`config.mk`:
```
export PLATFORM = asap7
export DESIGN_NAME = tmr_pipe_adder
export DESIGN_NICKNAME = d
export VERILOG_FILES = /design/src/rtl/tmr_pkg.sv /design/src/rtl/rca_w.sv /design/src/rtl/tmr_pipe_adder.sv
export SDC_FILE = /design/constraint.sdc
export NUM_CORES = 1
export LEC_CHECK = 0
export BUFFER_PORTS_ARGS = -buffer_cell BUFx4_ASAP7_75t_R
export CAP_MARGIN = 20
export CORE_ASPECT_RATIO = 0.5
export CORE_MARGIN = 1
export CORE_UTILIZATION = 55
export CORNER = TC
export DETAILED_ROUTE_END_ITERATION = 12
export PLACE_DENSITY = 0.86
export REMOVE_ABC_BUFFERS = 1
export SLEW_MARGIN = 20
export SYNTH_ARGS = -nofsm -noshare
export SYNTH_HDL_FRONTEND = slang
export SYNTH_SLANG_ARGS = --single-unit
```
`constraint.sdc`:
```
# times in ps, capacitances in fF
create_clock -name clk -period 410 [get_ports clk]
set_input_delay 82 -clock clk [delete_from_list [all_inputs] [get_ports clk]]
set_output_delay 82 -clock clk [all_outputs]
set_load 5 [all_outputs]
```
`src/rtl/tmr_pkg.sv`:
```
// Shared mode encodings and input-check helpers for the TMR pipelined adder.
package tmr_pkg;

    typedef enum logic [1:0] {
        MODE_TMR  = 2'd0,
        MODE_DMR  = 2'd1,
        MODE_FAIL = 2'd2
    } mode_t;

    localparam logic [1:0] FAULT_NONE = 2'd3;
    localparam int         CNT_W      = 4;

    function automatic logic onehot3(input logic [2:0] v);
        return (v == 3'b001) || (v == 3'b010) || (v == 3'b100);
    endfunction

    // Callers zero-extend the operands; the padding cannot change the parity.
    function automatic logic parity_ok(input logic [31:0] a, input logic [31:0] b, input logic par);
        return ^{a, b, par};
    endfunction

endpackage

```
`src/rtl/rca_w.sv`:
```
// Ripple-carry adder, one replica of the voted datapath.
// Combinational, no handshake.
module rca_w #(
    parameter int WIDTH = 3
) (
    input  logic [WIDTH-1:0] a,
    input  logic [WIDTH-1:0] b,
    input  logic             cin,
    output logic [WIDTH-1:0] sum,
    output logic             cout
);

    always_comb begin
        logic [WIDTH:0] c;
        c    = '0;
        sum  = '0;
        c[0] = cin;
        for (int i = 0; i < WIDTH; i++) begin
            sum[i]   = a[i] ^ b[i] ^ c[i];
            c[i + 1] = (a[i] & b[i]) | (c[i] & (a[i] ^ b[i]));
        end
        cout = c[WIDTH];
    end

endmodule

```
`src/rtl/tmr_pipe_adder.sv`:
```
// Triple-redundant adder with voting, replica retirement and input checks; latency 2 cycles.
// Both stages stall together while out_valid & ~out_ready; in_ready follows the stage advance.
module tmr_pipe_adder
    import tmr_pkg::*;
#(
    parameter int WIDTH      = 3,
    parameter int ERR_THRESH = 4
) (
    input  logic             clk,
    input  logic             rst_n,
    input  logic             in_valid,
    output logic             in_ready,
    input  logic [WIDTH-1:0] a,
    input  logic [WIDTH-1:0] b,
    input  logic             par,
    input  logic [2:0]       ctrl,
    input  logic [2:0]       inj,
    output logic             out_valid,
    input  logic             out_ready,
    output logic [WIDTH-1:0] sum,
    output logic             cout,
    output logic             ok,
    output logic             err_in,
    output logic             err_vote,
    output logic [1:0]       mode,
    output logic [1:0]       fault_id
);

    localparam logic [CNT_W-1:0] THRESH = ERR_THRESH[CNT_W-1:0];

    typedef struct packed {
        logic             vld;
        logic [WIDTH-1:0] a;
        logic [WIDTH-1:0] b;
        logic             cin;
        logic             err;
        logic [2:0]       inj;
    } s1_t;

    s1_t              s1;
    logic             adv;
    logic [WIDTH:0]   res [3];
    logic [CNT_W-1:0] cnt [3];
    logic [CNT_W-1:0] cnt_nxt [3];
    mode_t            mode_q, mode_nxt;
    logic [1:0]       fault_q, fault_nxt;
    logic [WIDTH:0]   voted;
    logic             vote_err, vote_ok;
    logic             d01, d02, d12, all_diff;
    logic [2:0]       lone;
    logic [1:0]       lo, hi;

    assign adv      = ~out_valid | out_ready;
    assign in_ready = adv;
    assign mode     = mode_q;
    assign fault_id = fault_q;

    always_ff @(posedge clk or negedge rst_n) begin
        if (!rst_n) begin
            s1 <= '0;
        end else if (adv) begin
            s1.vld <= in_valid;
            if (in_valid) begin
                s1.a   <= a ^ {WIDTH{ctrl[2]}};
                s1.b   <= b ^ {WIDTH{ctrl[1]}};
                s1.cin <= ~ctrl[0];
                s1.err <= ~(onehot3(ctrl) & parity_ok(32'(a), 32'(b), par));
                s1.inj <= inj;
            end
        end
    end

    for (genvar g = 0; g < 3; g++) begin : g_rep
        logic [WIDTH-1:0] rs;
        logic             rc;
        rca_w #(.WIDTH(WIDTH)) u_rca (
            .a    (s1.a),
            .b    (s1.b),
            .cin  (s1.cin),
            .sum  (rs),
            .cout (rc)
        );
        assign res[g] = {rc, rs ^ {{(WIDTH-1){1'b0}}, s1.inj[g]}};
    end

    assign d01      = res[0] != res[1];
    assign d02      = res[0] != res[2];
    assign d12      = res[1] != res[2];
    assign all_diff = d01 & d02 & d12;
    assign lone     = {d02 & d12 & ~d01, d01 & d12 & ~d02, d01 & d02 & ~d12};

    always_comb begin
        cnt_nxt   = cnt;
        mode_nxt  = mode_q;
        fault_nxt = fault_q;
        voted     = res[0];
        vote_err  = 1'b1;
        vote_ok   = 1'b0;
        lo        = 2'd0;
        hi        = 2'd1;
        case (mode_q)
            MODE_TMR: begin
                voted    = (res[0] & res[1]) | (res[0] & res[2]) | (res[1] & res[2]);
                vote_err = d01 | d02 | d12;
                vote_ok  = ~all_diff;
                if (all_diff) begin
                    mode_nxt = MODE_FAIL;
                end else if (!s1.err) begin
                    for (int i = 0; i < 3; i++)
                        if (lone[i] && cnt[i] != '1) cnt_nxt[i] = cnt[i] + 1'b1;
                    // Descending scan so the lowest index wins a tie.
                    for (int i = 2; i >= 0; i--)
                        if (cnt_nxt[i] >= THRESH) begin
                            mode_nxt  = MODE_DMR;
                            fault_nxt = 2'(i);
                        end
                end
            end
            MODE_DMR: begin
                case (fault_q)
                    2'd0:    begin lo = 2'd1; hi = 2'd2; end
                    2'd1:    begin lo = 2'd0; hi = 2'd2; end
                    default: begin lo = 2'd0; hi = 2'd1; end
                endcase
                voted    = res[lo];
                vote_err = res[lo] != res[hi];
                vote_ok  = ~vote_err;
                if (vote_err) mode_nxt = MODE_FAIL;
            end
            default: ;
        endcase
    end

    always_ff @(posedge clk or negedge rst_n) begin
        if (!rst_n) begin
            out_valid <= 1'b0;
            sum       <= '0;
            cout      <= 1'b0;
            ok        <= 1'b0;
            err_in    <= 1'b0;
            err_vote  <= 1'b0;
            cnt       <= '{default: '0};
            mode_q    <= MODE_TMR;
            fault_q   <= FAULT_NONE;
        end else if (adv) begin
            out_valid <= s1.vld;
            if (s1.vld) begin
                {cout, sum} <= voted;
                ok          <= vote_ok & ~s1.err;
                err_in      <= s1.err;
                err_vote    <= vote_err;
                cnt         <= cnt_nxt;
                mode_q      <= mode_nxt;
                fault_q     <= fault_nxt;
            end
        end
    end

endmodule

```
==> flow_summary.toml, run 1 <==
[status]
status = "completed"

[setup_path]
end_kind = "primary output"
crit_required_ps = 328
cp_max_fo = 19
crit_type = "register to primary output"
ff2ff_path_depth = 5
cp-start-kind = "register"
crit_arrival_ps = 222

[global_route]
grt_pass1_vias = 2022
grt_max_degree = 37
grt_usage_pct = 7.43
grt_overflow_total = 0
grt_pass1_wl_um = 901

[sta]
final.min_clock_period_ps = 304
setup_ws_ps = 106
timing.hold.ws_ps = 35.3
slew_viol_final = 0
relSlewSlack_pct = 60.9
hold_viol = 0
setup_violations = 0
rsz0062_at_grt = "false"
worst_pin_slew_ps = 125
period_share_pct = 74.2
fin_skew_ps = 3.30
tns_ps = 0
fmax_mhz = 3290

[place]
placement.io_buffers = 29
dp_slack_ps = 109
placed_area_um2 = 36.9
dp_hpwl_um = 406
routabilityCongestion = 0.551

[final_layout]
syn_to_final_growth_pct = 18.4
nets = 303
layout-drive-gt1-share_pct = 31.3
fillCellCount = 291
diodes = 0
layout_common_cells = "DFFASRHQNx1 (36), TIEHIx1 (36), BUFx4 (34)"
fin_area_um2 = 37.8

[power_and_ir_drop]
combPwrFrac_pct = 36.4
internal_power_mw = 0.194
ir_drop_mv = 3.39
p_clk_share_pct = 23.8
p_total_mw = 0.299
swShare_pct = 35.1
p_seq_share_pct = 39.8
leakage_nw = 27.4
p_switching_mw = 0.105
power_density_nw_per_um2 = 7920

[clock_network]
cts_tree = "built"
cts_setup_buffers = 0
path_clk_slew_ps = 24
cts_buffer_depth = 2
clock-sinks = 36
clk_latency_ps = 56
cts-root-buf = "BUFx4"
cts_resized = 0
cts-buffers-inserted = 5
htreeDepth = 2
hold_buffers = 0

[routing]
drtAntennaViolNets = 0
wire_per_inst_um = 1.62
firstDrtPassIters = 4
drtIter0Drc = 49
wirelength_um = 521
num_vias = 2104
drc = 0
via_per_inst = 6.53

[synth]
yosys.area.top_type = "DFFASRHQNx1"
ys_seq_area_share_pct = 42.7
synth_area_leaders = "DFFASRHQNx1 (43%), XNOR2x2 (5.5%), AO21x1 (4.4%), NAND2x1 (4.4%), OR3x1 (4.1%)"
yosys_warnings = 1
synthCells = 220
async_reset_ff_share_pct = 100
ys_ff_latch = 36
synth_ff_type = "DFFASRHQNx1"
synth_area_um2 = 31.9
synth_cell_types = 34
synth_top_cell_area_share_pct = 42.7
syn_avg_cell_area_um2 = 0.145

[floorplan]
die_y_um = 7.39
core_um2 = 55.1
die-area_um2 = 94.4
floorplan.initialDensity_pct = 57.9
die_x_um = 12.8
ioPinCount = 30
row_count = 19

[job]
cap_violations = 0

[worst_hold_path]
hp-class = "input pin to asynchronous set/reset pin"
## synthesized netlist by cell type, types with 3 or more instances
cell type,n
NAND2x1,16
OR3x1,15
OAI21x1,6
XNOR2x2,11
DFFASRHQNx1,36
INVx3,3
AND3x1,10
AOI21x1,10
OA211x2,3
XOR2x2,8
AO21x1,16
INVx1,29
NOR2x1,4
OR4x1,3
OA21x2,12
BUFx2,6
FAx1,3
AND2x2,6
## metrics by stage
step / std cells / utilization (%)
floorplan: 247 / -
global placement: 314 / 67.0
detailed placement: 314 / 67.0
CTS: 322 / 68.6
finish: 322 / 68.6
global route: 322 / 68.6
## power groups by stage
| stage | combinational (mW) | sequential (mW) | clock [mW] |
|---|---|---|---|
| global placement | 0.108 | 0.121 | 0 |
| global route | 0.114 | 0.120 | 0.0747 |
| CTS | 0.109 | 0.119 | 0.0719 |
| floorplan | 0.0835 | 0.120 | 0 |
| finish | 0.109 | 0.119 | 0.0711 |
| detailed placement | 0.109 | 0.122 | 0 |
## routing by layer
metal / routed length, um / vias up / track usage, %
M3: 267 / 118 / 15.4
M2: 189 / 1148 / 16.2
M1: - / 811 / -
M4: 44 / 27 / 2.43
M6: 0 / 0 / 0
M5: 20 / 0 / 2.39
M7: 0 / - / 0
## cells by family (layout without fill, tap and decap cells)
kind of cell | Yosys count | in the layout | synth area share, %
and+or+nand+nor | 64 | 64 | 19.4
AOI/OAI and AO/OA | 55 | 55 | 18.8
buffers and inverters | 40 | 69 | 6.58
DFF | 36 | 36 | 42.7
xor gates and xnor gates | 20 | 20 | 10.1
adders and majority gates | 4 | 4 | 2.33
other | 1 | 36 | 0.137
## path summary, 6_finish.rpt
| kind | from | endpoint | slack (ps) |
|---|---|---|---|
| worst min register to register | err_vote | err_vote | 57 |
| worst max-delay path | out_valid | in_ready | 106 |
| worst min-delay path | rst_n | sum[1] | 35 |
| min in group clk | err_vote | err_vote | 57 |
| max in group asynchronous | rst_n | fault_id[1] | 316 |
| worst max register to register | s1[5] | sum[0] | 120 |
## area by class of cell
class / instances / area, um^2 / area share (%)
clock buffers: 6 / 0.714 / 1.89
clock inverters: 2 / 0.160 / 0.424
inverters: 32 / 1.49 / 3.94
multi-input cells: 143 / 16.1 / 42.7
flip-flops and latches: 36 / 13.6 / 36.1
well taps: 38 / 1.11 / 2.93
tie cells: 36 / 1.57 / 4.17
repair buffers: 29 / 2.96 / 7.83
## worst max-delay path, cell delays in order, from the launching register on
cell and delay (ps):
DFFASRHQNx1 70, NOR2x2 22, INVx3 28, BUFx4 41
## flip-flops by register name, indices dropped and copies added (netlist names)
signal	cells
out_valid	1
err_vote	1
err_in	1
cnt	12
mode	2
s1	12
sum	3
ok	1
cout	1
fault_id	2
No activity file was read; power rests on OpenSTA's default activity.
==> inputs of run 2 (changes only) <==
- CORE_UTILIZATION: 55 -> 53
- clock period: 410 -> 250 ps (I/O delays scaled with it)
==> run 2 against run 1 <==
Compared with the run above:
- the flow now finishes with violations (negative setup slack)
- final area increased by 7.7%
- critical path depth increased by 3
- wire length increased by 12%
- sequential share of layout area decreased by 2.6 points
- count of clock-buffer cells in the layout increased by 2
- global-route usage increased by 0.44 points
- worst setup slack got worse by 120 ps
- final cell count increased by 9.0%
- non-clock buffer count increased by 27
- flip-flop and latch count unchanged
- sequential power increased by 59%
- critical endpoint is now sum[0]
- largest power group is now combinational logic
- highest routed layer unchanged
==> flow_summary.toml, run 2 (synthesis results as in run 1) <==
[clock_network]
cts_tree = "built"
cts_buffer_depth = 2
path_clk_slew_ps = 23
clk_latency_ps = 56
cts-root-buf = "BUFx4"
clock-sinks = 36
cts-buffers-inserted = 5
hold_buffers = 0
htreeDepth = 2

[status]
status = "finished with violations"
violations = "negative setup slack"

[routing]
drc = 0
drtAntennaViolNets = 0
num_vias = 2293
wire_per_inst_um = 1.66
firstDrtPassIters = 4
wirelength_um = 581
via_per_inst = 6.53
drtIter0Drc = 60

[power_and_ir_drop]
p_switching_mw = 0.176
combPwrFrac_pct = 38.8
p_seq_share_pct = 35.2
power_density_nw_per_um2 = 13200
p_total_mw = 0.537
p_clk_share_pct = 26.0
internal_power_mw = 0.361
swShare_pct = 32.7
ir_drop_mv = 6.10
leakage_nw = 32.3

[setup_path]
crit_arrival_ps = 306
rrSetupSlack_ps = -15
path_buf_inv = 1
crit_required_ps = 291
end_kind = "register"
crit_type = "register to register"
slowest_delay_ps = 71
cp-start-kind = "register"
crit_family = "flip-flops"
crit_path_top_delay_cell = "DFFASRHQNx1"
cp_max_fo = 3
path_cells = "FAx1 > BUFx3 > XNOR2x2 > AND3x1 > AO221x1 > OA21x2"

[final_layout]
layout_common_cells = "DFFASRHQNx1 (36), TIEHIx1 (36), BUFx4 (33)"
multi_input_area_um2 = 16.3
diodes = 0
fillCellCount = 283
syn_to_final_growth_pct = 27.5
layout-drive-gt1-share_pct = 37.9
nets = 330
final_util_pct = 69.1
seq_area_um2 = 13.6
reg_top3 = "cnt: 12 flops, s1: 12 flops, sum: 3 flops"

[global_route]
grt_pass1_vias = 2209
grt_overflow_total = 0
grt_pass1_wl_um = 998
grt_max_degree = 37
grt_usage_pct = 7.88

[place]
dp_slack_ps = -36.7
dp_hpwl_um = 454
routabilityCongestion = 0.541
placement.io_buffers = 29

[floorplan]
die_y_um = 7.49
die-area_um2 = 97.2
core_um2 = 58.9
floorplan.initialDensity_pct = 54.2
ioPinCount = 30
die_x_um = 13.0
row_count = 20

[sta]
slew_viol_final = 0
relSlewSlack_pct = 72.2
setup_ws_ps = -14.9
final.min_clock_period_ps = 265
fin_skew_ps = 3.47
rsz0062_at_grt = "true"
fmax_mhz = 3770
worst_pin_slew_ps = 88.9
setup_violations = 3
hold_viol = 0
tns_ps = -23.4
period_share_pct = 106
timing.hold.ws_ps = 7.10

[worst_hold_path]
hp-class = "input pin to asynchronous set/reset pin"

[job]
cap_violations = 0
[run 2: what timing repair did]
| action | 4_1_cts | 5_1_grt |
|---|---|---|
| setup endpoints to repair | 9 | 17 |
| setup buffers | 3 | 3 |
| pin swaps | 6 | 4 |
| resized for setup | 2 | 2 |
[run 2: power groups by stage]
stage / registers [mW] / clock network [mW] / logic (mW)
floorplan: 0.197 / 0 / 0.137
CTS: 0.189 / 0.140 / 0.207
global placement: 0.192 / 0 / 0.197
finish: 0.189 / 0.140 / 0.208
detailed placement: 0.193 / 0 / 0.201
global route: 0.190 / 0.146 / 0.216
[run 2: layer usage]
metal | up-vias | wire (um) | part of all wire, % | GRT usage (%)
M3 | 127 | 312 | 54 | 17.3
M6 | 0 | 0 | 0 | 0
M4 | 29 | 44 | 7.6 | 2.50
M5 | 0 | 25 | 4.3 | 3.10
M2 | 1271 | 199 | 34 | 15.6
M1 | 866 | - | - | -
M7 | - | 0 | 0 | 0
[run 2: worst paths after layout]
check,from,to,cells after the start
worst max-delay path,s1[8],sum[0],6
worst min-delay path,rst_n,cout,1
worst max register to register,s1[8],sum[0],6
worst min register to register,cout,cout,1
max in group asynchronous,rst_n,fault_id[0],1
min in group clk,ctrl[0],s1[4],3
[run 2: metrics by stage]
step | cells | instance area, um^2
final | 351 | 40.7
after global placement | 337 | 38.9
after CTS | 348 | 40.3
after detailed placement | 337 | 38.9
after floorplan | 247 | 32.8
after global routing | 351 | 40.7
[run 2: cell type report]
cell class | instances | area share [%]
repair buffers | 56 | 13.5
multi-input cells | 143 | 39.9
clock buffers | 8 | 2.69
flip-flops and latches | 36 | 33.5
tie cells | 36 | 3.87
well taps | 40 | 2.87
inverters | 32 | 3.65
==> inputs of run 3 (changes only) <==
- RECOVER_POWER: not set -> 100
- SLEW_MARGIN: 20 -> not set
==> run 3 against run 2 <==
Compared with the run above:
- combinational power hardly changed
- non-clock buffer count stayed put
- the run still ends with negative setup slack unresolved
- clock power hardly changed
- critical path type is now register to primary output
- count of clock-buffer cells in the layout stayed put
- final cell count stayed put
==> flow_summary.toml, run 3 (synthesis results as in run 1) <==
[routing]
drtIter0Drc = 46
wirelength_um = 583
drc = 0
drtAntennaViolNets = 0
wire_per_inst_um = 1.66
firstDrtPassIters = 4
via_per_inst = 6.57
num_vias = 2307

[place]
place_inst = 337
routabilityCongestion = 0.541
placement.io_buffers = 29
dp_slack_ps = -36.7
dp_hpwl_um = 454

[sta]
period_share_pct = 106
setup_ws_ps = -15.4
slew_viol_final = 0
worst_pin_slew_ps = 163
fmax_mhz = 3770
relSlewSlack_pct = 49.0
final.min_clock_period_ps = 265
rsz0062_at_grt = "true"
timing.hold.ws_ps = 21.3
fin_skew_ps = 3.48
setup_violations = 10
hold_viol = 0

[floorplan]
core_um2 = 58.9
floorplan.initialDensity_pct = 54.2
die_x_um = 13.0
row_count = 20
ioPinCount = 30
die_y_um = 7.49
die-area_um2 = 97.2

[final_layout]
syn_to_final_growth_pct = 26.8
nets = 330
fillCellCount = 290
multi_input_area_um2 = 16.2
reg_top3 = "cnt: 12 flops, s1: 12 flops, sum: 3 flops"
seq_area_um2 = 13.6
layout_common_cells = "DFFASRHQNx1 (36), TIEHIx1 (36), BUFx4 (32)"
final-instance-count-excl-fill = 351
diodes = 0
layout-drive-gt1-share_pct = 37.6

[setup_path]
slowest_delay_ps = 69
crit_required_ps = 200
end_kind = "primary output"
path_buf_inv = 3
crit_path_top_delay_cell = "DFFASRHQNx1"
worstReg2RegStart = "s1[8]"
crit_type = "register to primary output"
ff2ff_path_depth = 6
crit_family = "flip-flops"
cp-start-kind = "register"
crit_arrival_ps = 215
rrSetupSlack_ps = -15
rr_endpoint = "sum[0]"
cp_max_fo = 6
path_cells = "NOR2x2 > INVx3 > BUFx2 > BUFx6f"

[power_and_ir_drop]
p_clk_share_pct = 26.2
combPwrFrac_pct = 38.5
power_density_nw_per_um2 = 13200
leakage_nw = 31.8
p_switching_mw = 0.176
swShare_pct = 32.9
p_seq_share_pct = 35.3
internal_power_mw = 0.358
ir_drop_mv = 6.07

[job]
cap_violations = 0

[clock_network]
htreeDepth = 2
cts-root-buf = "BUFx4"
cts_tree = "built"
cts-buffers-inserted = 5
cts_buffer_depth = 2
clock-sinks = 36
path_clk_slew_ps = 23
clk_latency_ps = 56

[global_route]
grt_usage_pct = 7.88
grt_overflow_total = 0
grt_pass1_vias = 2209
grt_pass1_wl_um = 998
grt_max_degree = 37

[worst_hold_path]
hp-class = "input pin to asynchronous set/reset pin"

[status]
violations = "negative setup slack"
status = "finished with violations"
[run 3: cell types whose count changed in the layout (fill, tap and decap cells not counted)]
cell    change
AO21x1      +1
AO21x2      -1
BUFx2       +6
BUFx3       -3
BUFx4       -1
BUFx6f      -2
[run 3: repair_timing]
action / CTS / global route
hold buffers: 0 / 0
setup buffers: 3 / 3
resized for setup: 2 / 2
pin swaps: 6 / 4
endpoints found under the setup margin: 9 / 17
[run 3: power groups by stage]
stage                     Combinational (mW)  Sequential, mW  Clock, mW
final                                  0.206           0.189      0.140
after global routing                   0.213           0.190      0.146
after CTS                              0.207           0.189      0.140
after detailed placement               0.201           0.193          0
after global placement                 0.197           0.192          0
after floorplan                        0.137           0.197          0
[run 3: layout make-up]
type / instances / share of cell area, %
Clock buffer: 8 / 2.70
Tap cell: 40 / 2.88
Timing Repair Buffer: 56 / 13.0
Tie cell: 36 / 3.89
Sequential cell: 36 / 33.7
Multi-Input combinational cell: 143 / 40.1
Inverter: 32 / 3.67
[run 3: layer usage]
metal | global-route usage (%) | vias up | wire length, um
M6 | 0 | 0 | 0
M2 | 15.6 | 1285 | 198
M3 | 17.3 | 128 | 315
M5 | 3.10 | 0 | 24
M4 | 2.50 | 28 | 44
M7 | 0 | - | 0
M1 | - | 866 | -
[run 3: worst max-delay path by stage]
stage	start	to	slack, ps	cells after the start
2_1_floorplan	s1[5]	sum[0]	-24	5
3_3_place_gp	s1[5]	sum[0]	-26	5
3_5_place_dp	s1[5]	sum[0]	-37	5
4_1_cts	s1[5]	sum[0]	-17	6
5_1_grt	s1[8]	sum[0]	-23	6
6_report	out_valid	in_ready	-15	4
[run 3: through the flow]
stage | util [%] | power (mW) | setup TNS [ps] | instance area, um^2
after floorplan | - | 0.334 | -120 | 32.8
after global placement | 66.1 | 0.389 | -37.8 | 38.9
after detailed placement | 66.1 | 0.395 | -72.6 | 38.9
after CTS | 68.5 | 0.535 | -30.6 | 40.3
after global routing | 68.7 | 0.549 | -185 | 40.5
final | 68.7 | 0.534 | -93.6 | 40.5
[run 3: worst register-to-register path: stages, from the launching register on]
cell and delay [ps]:
DFFASRHQNx1 71, FAx1 59, BUFx3 27, XNOR2x2 29
AND3x1 24, AO221x1 20, OA21x2 21
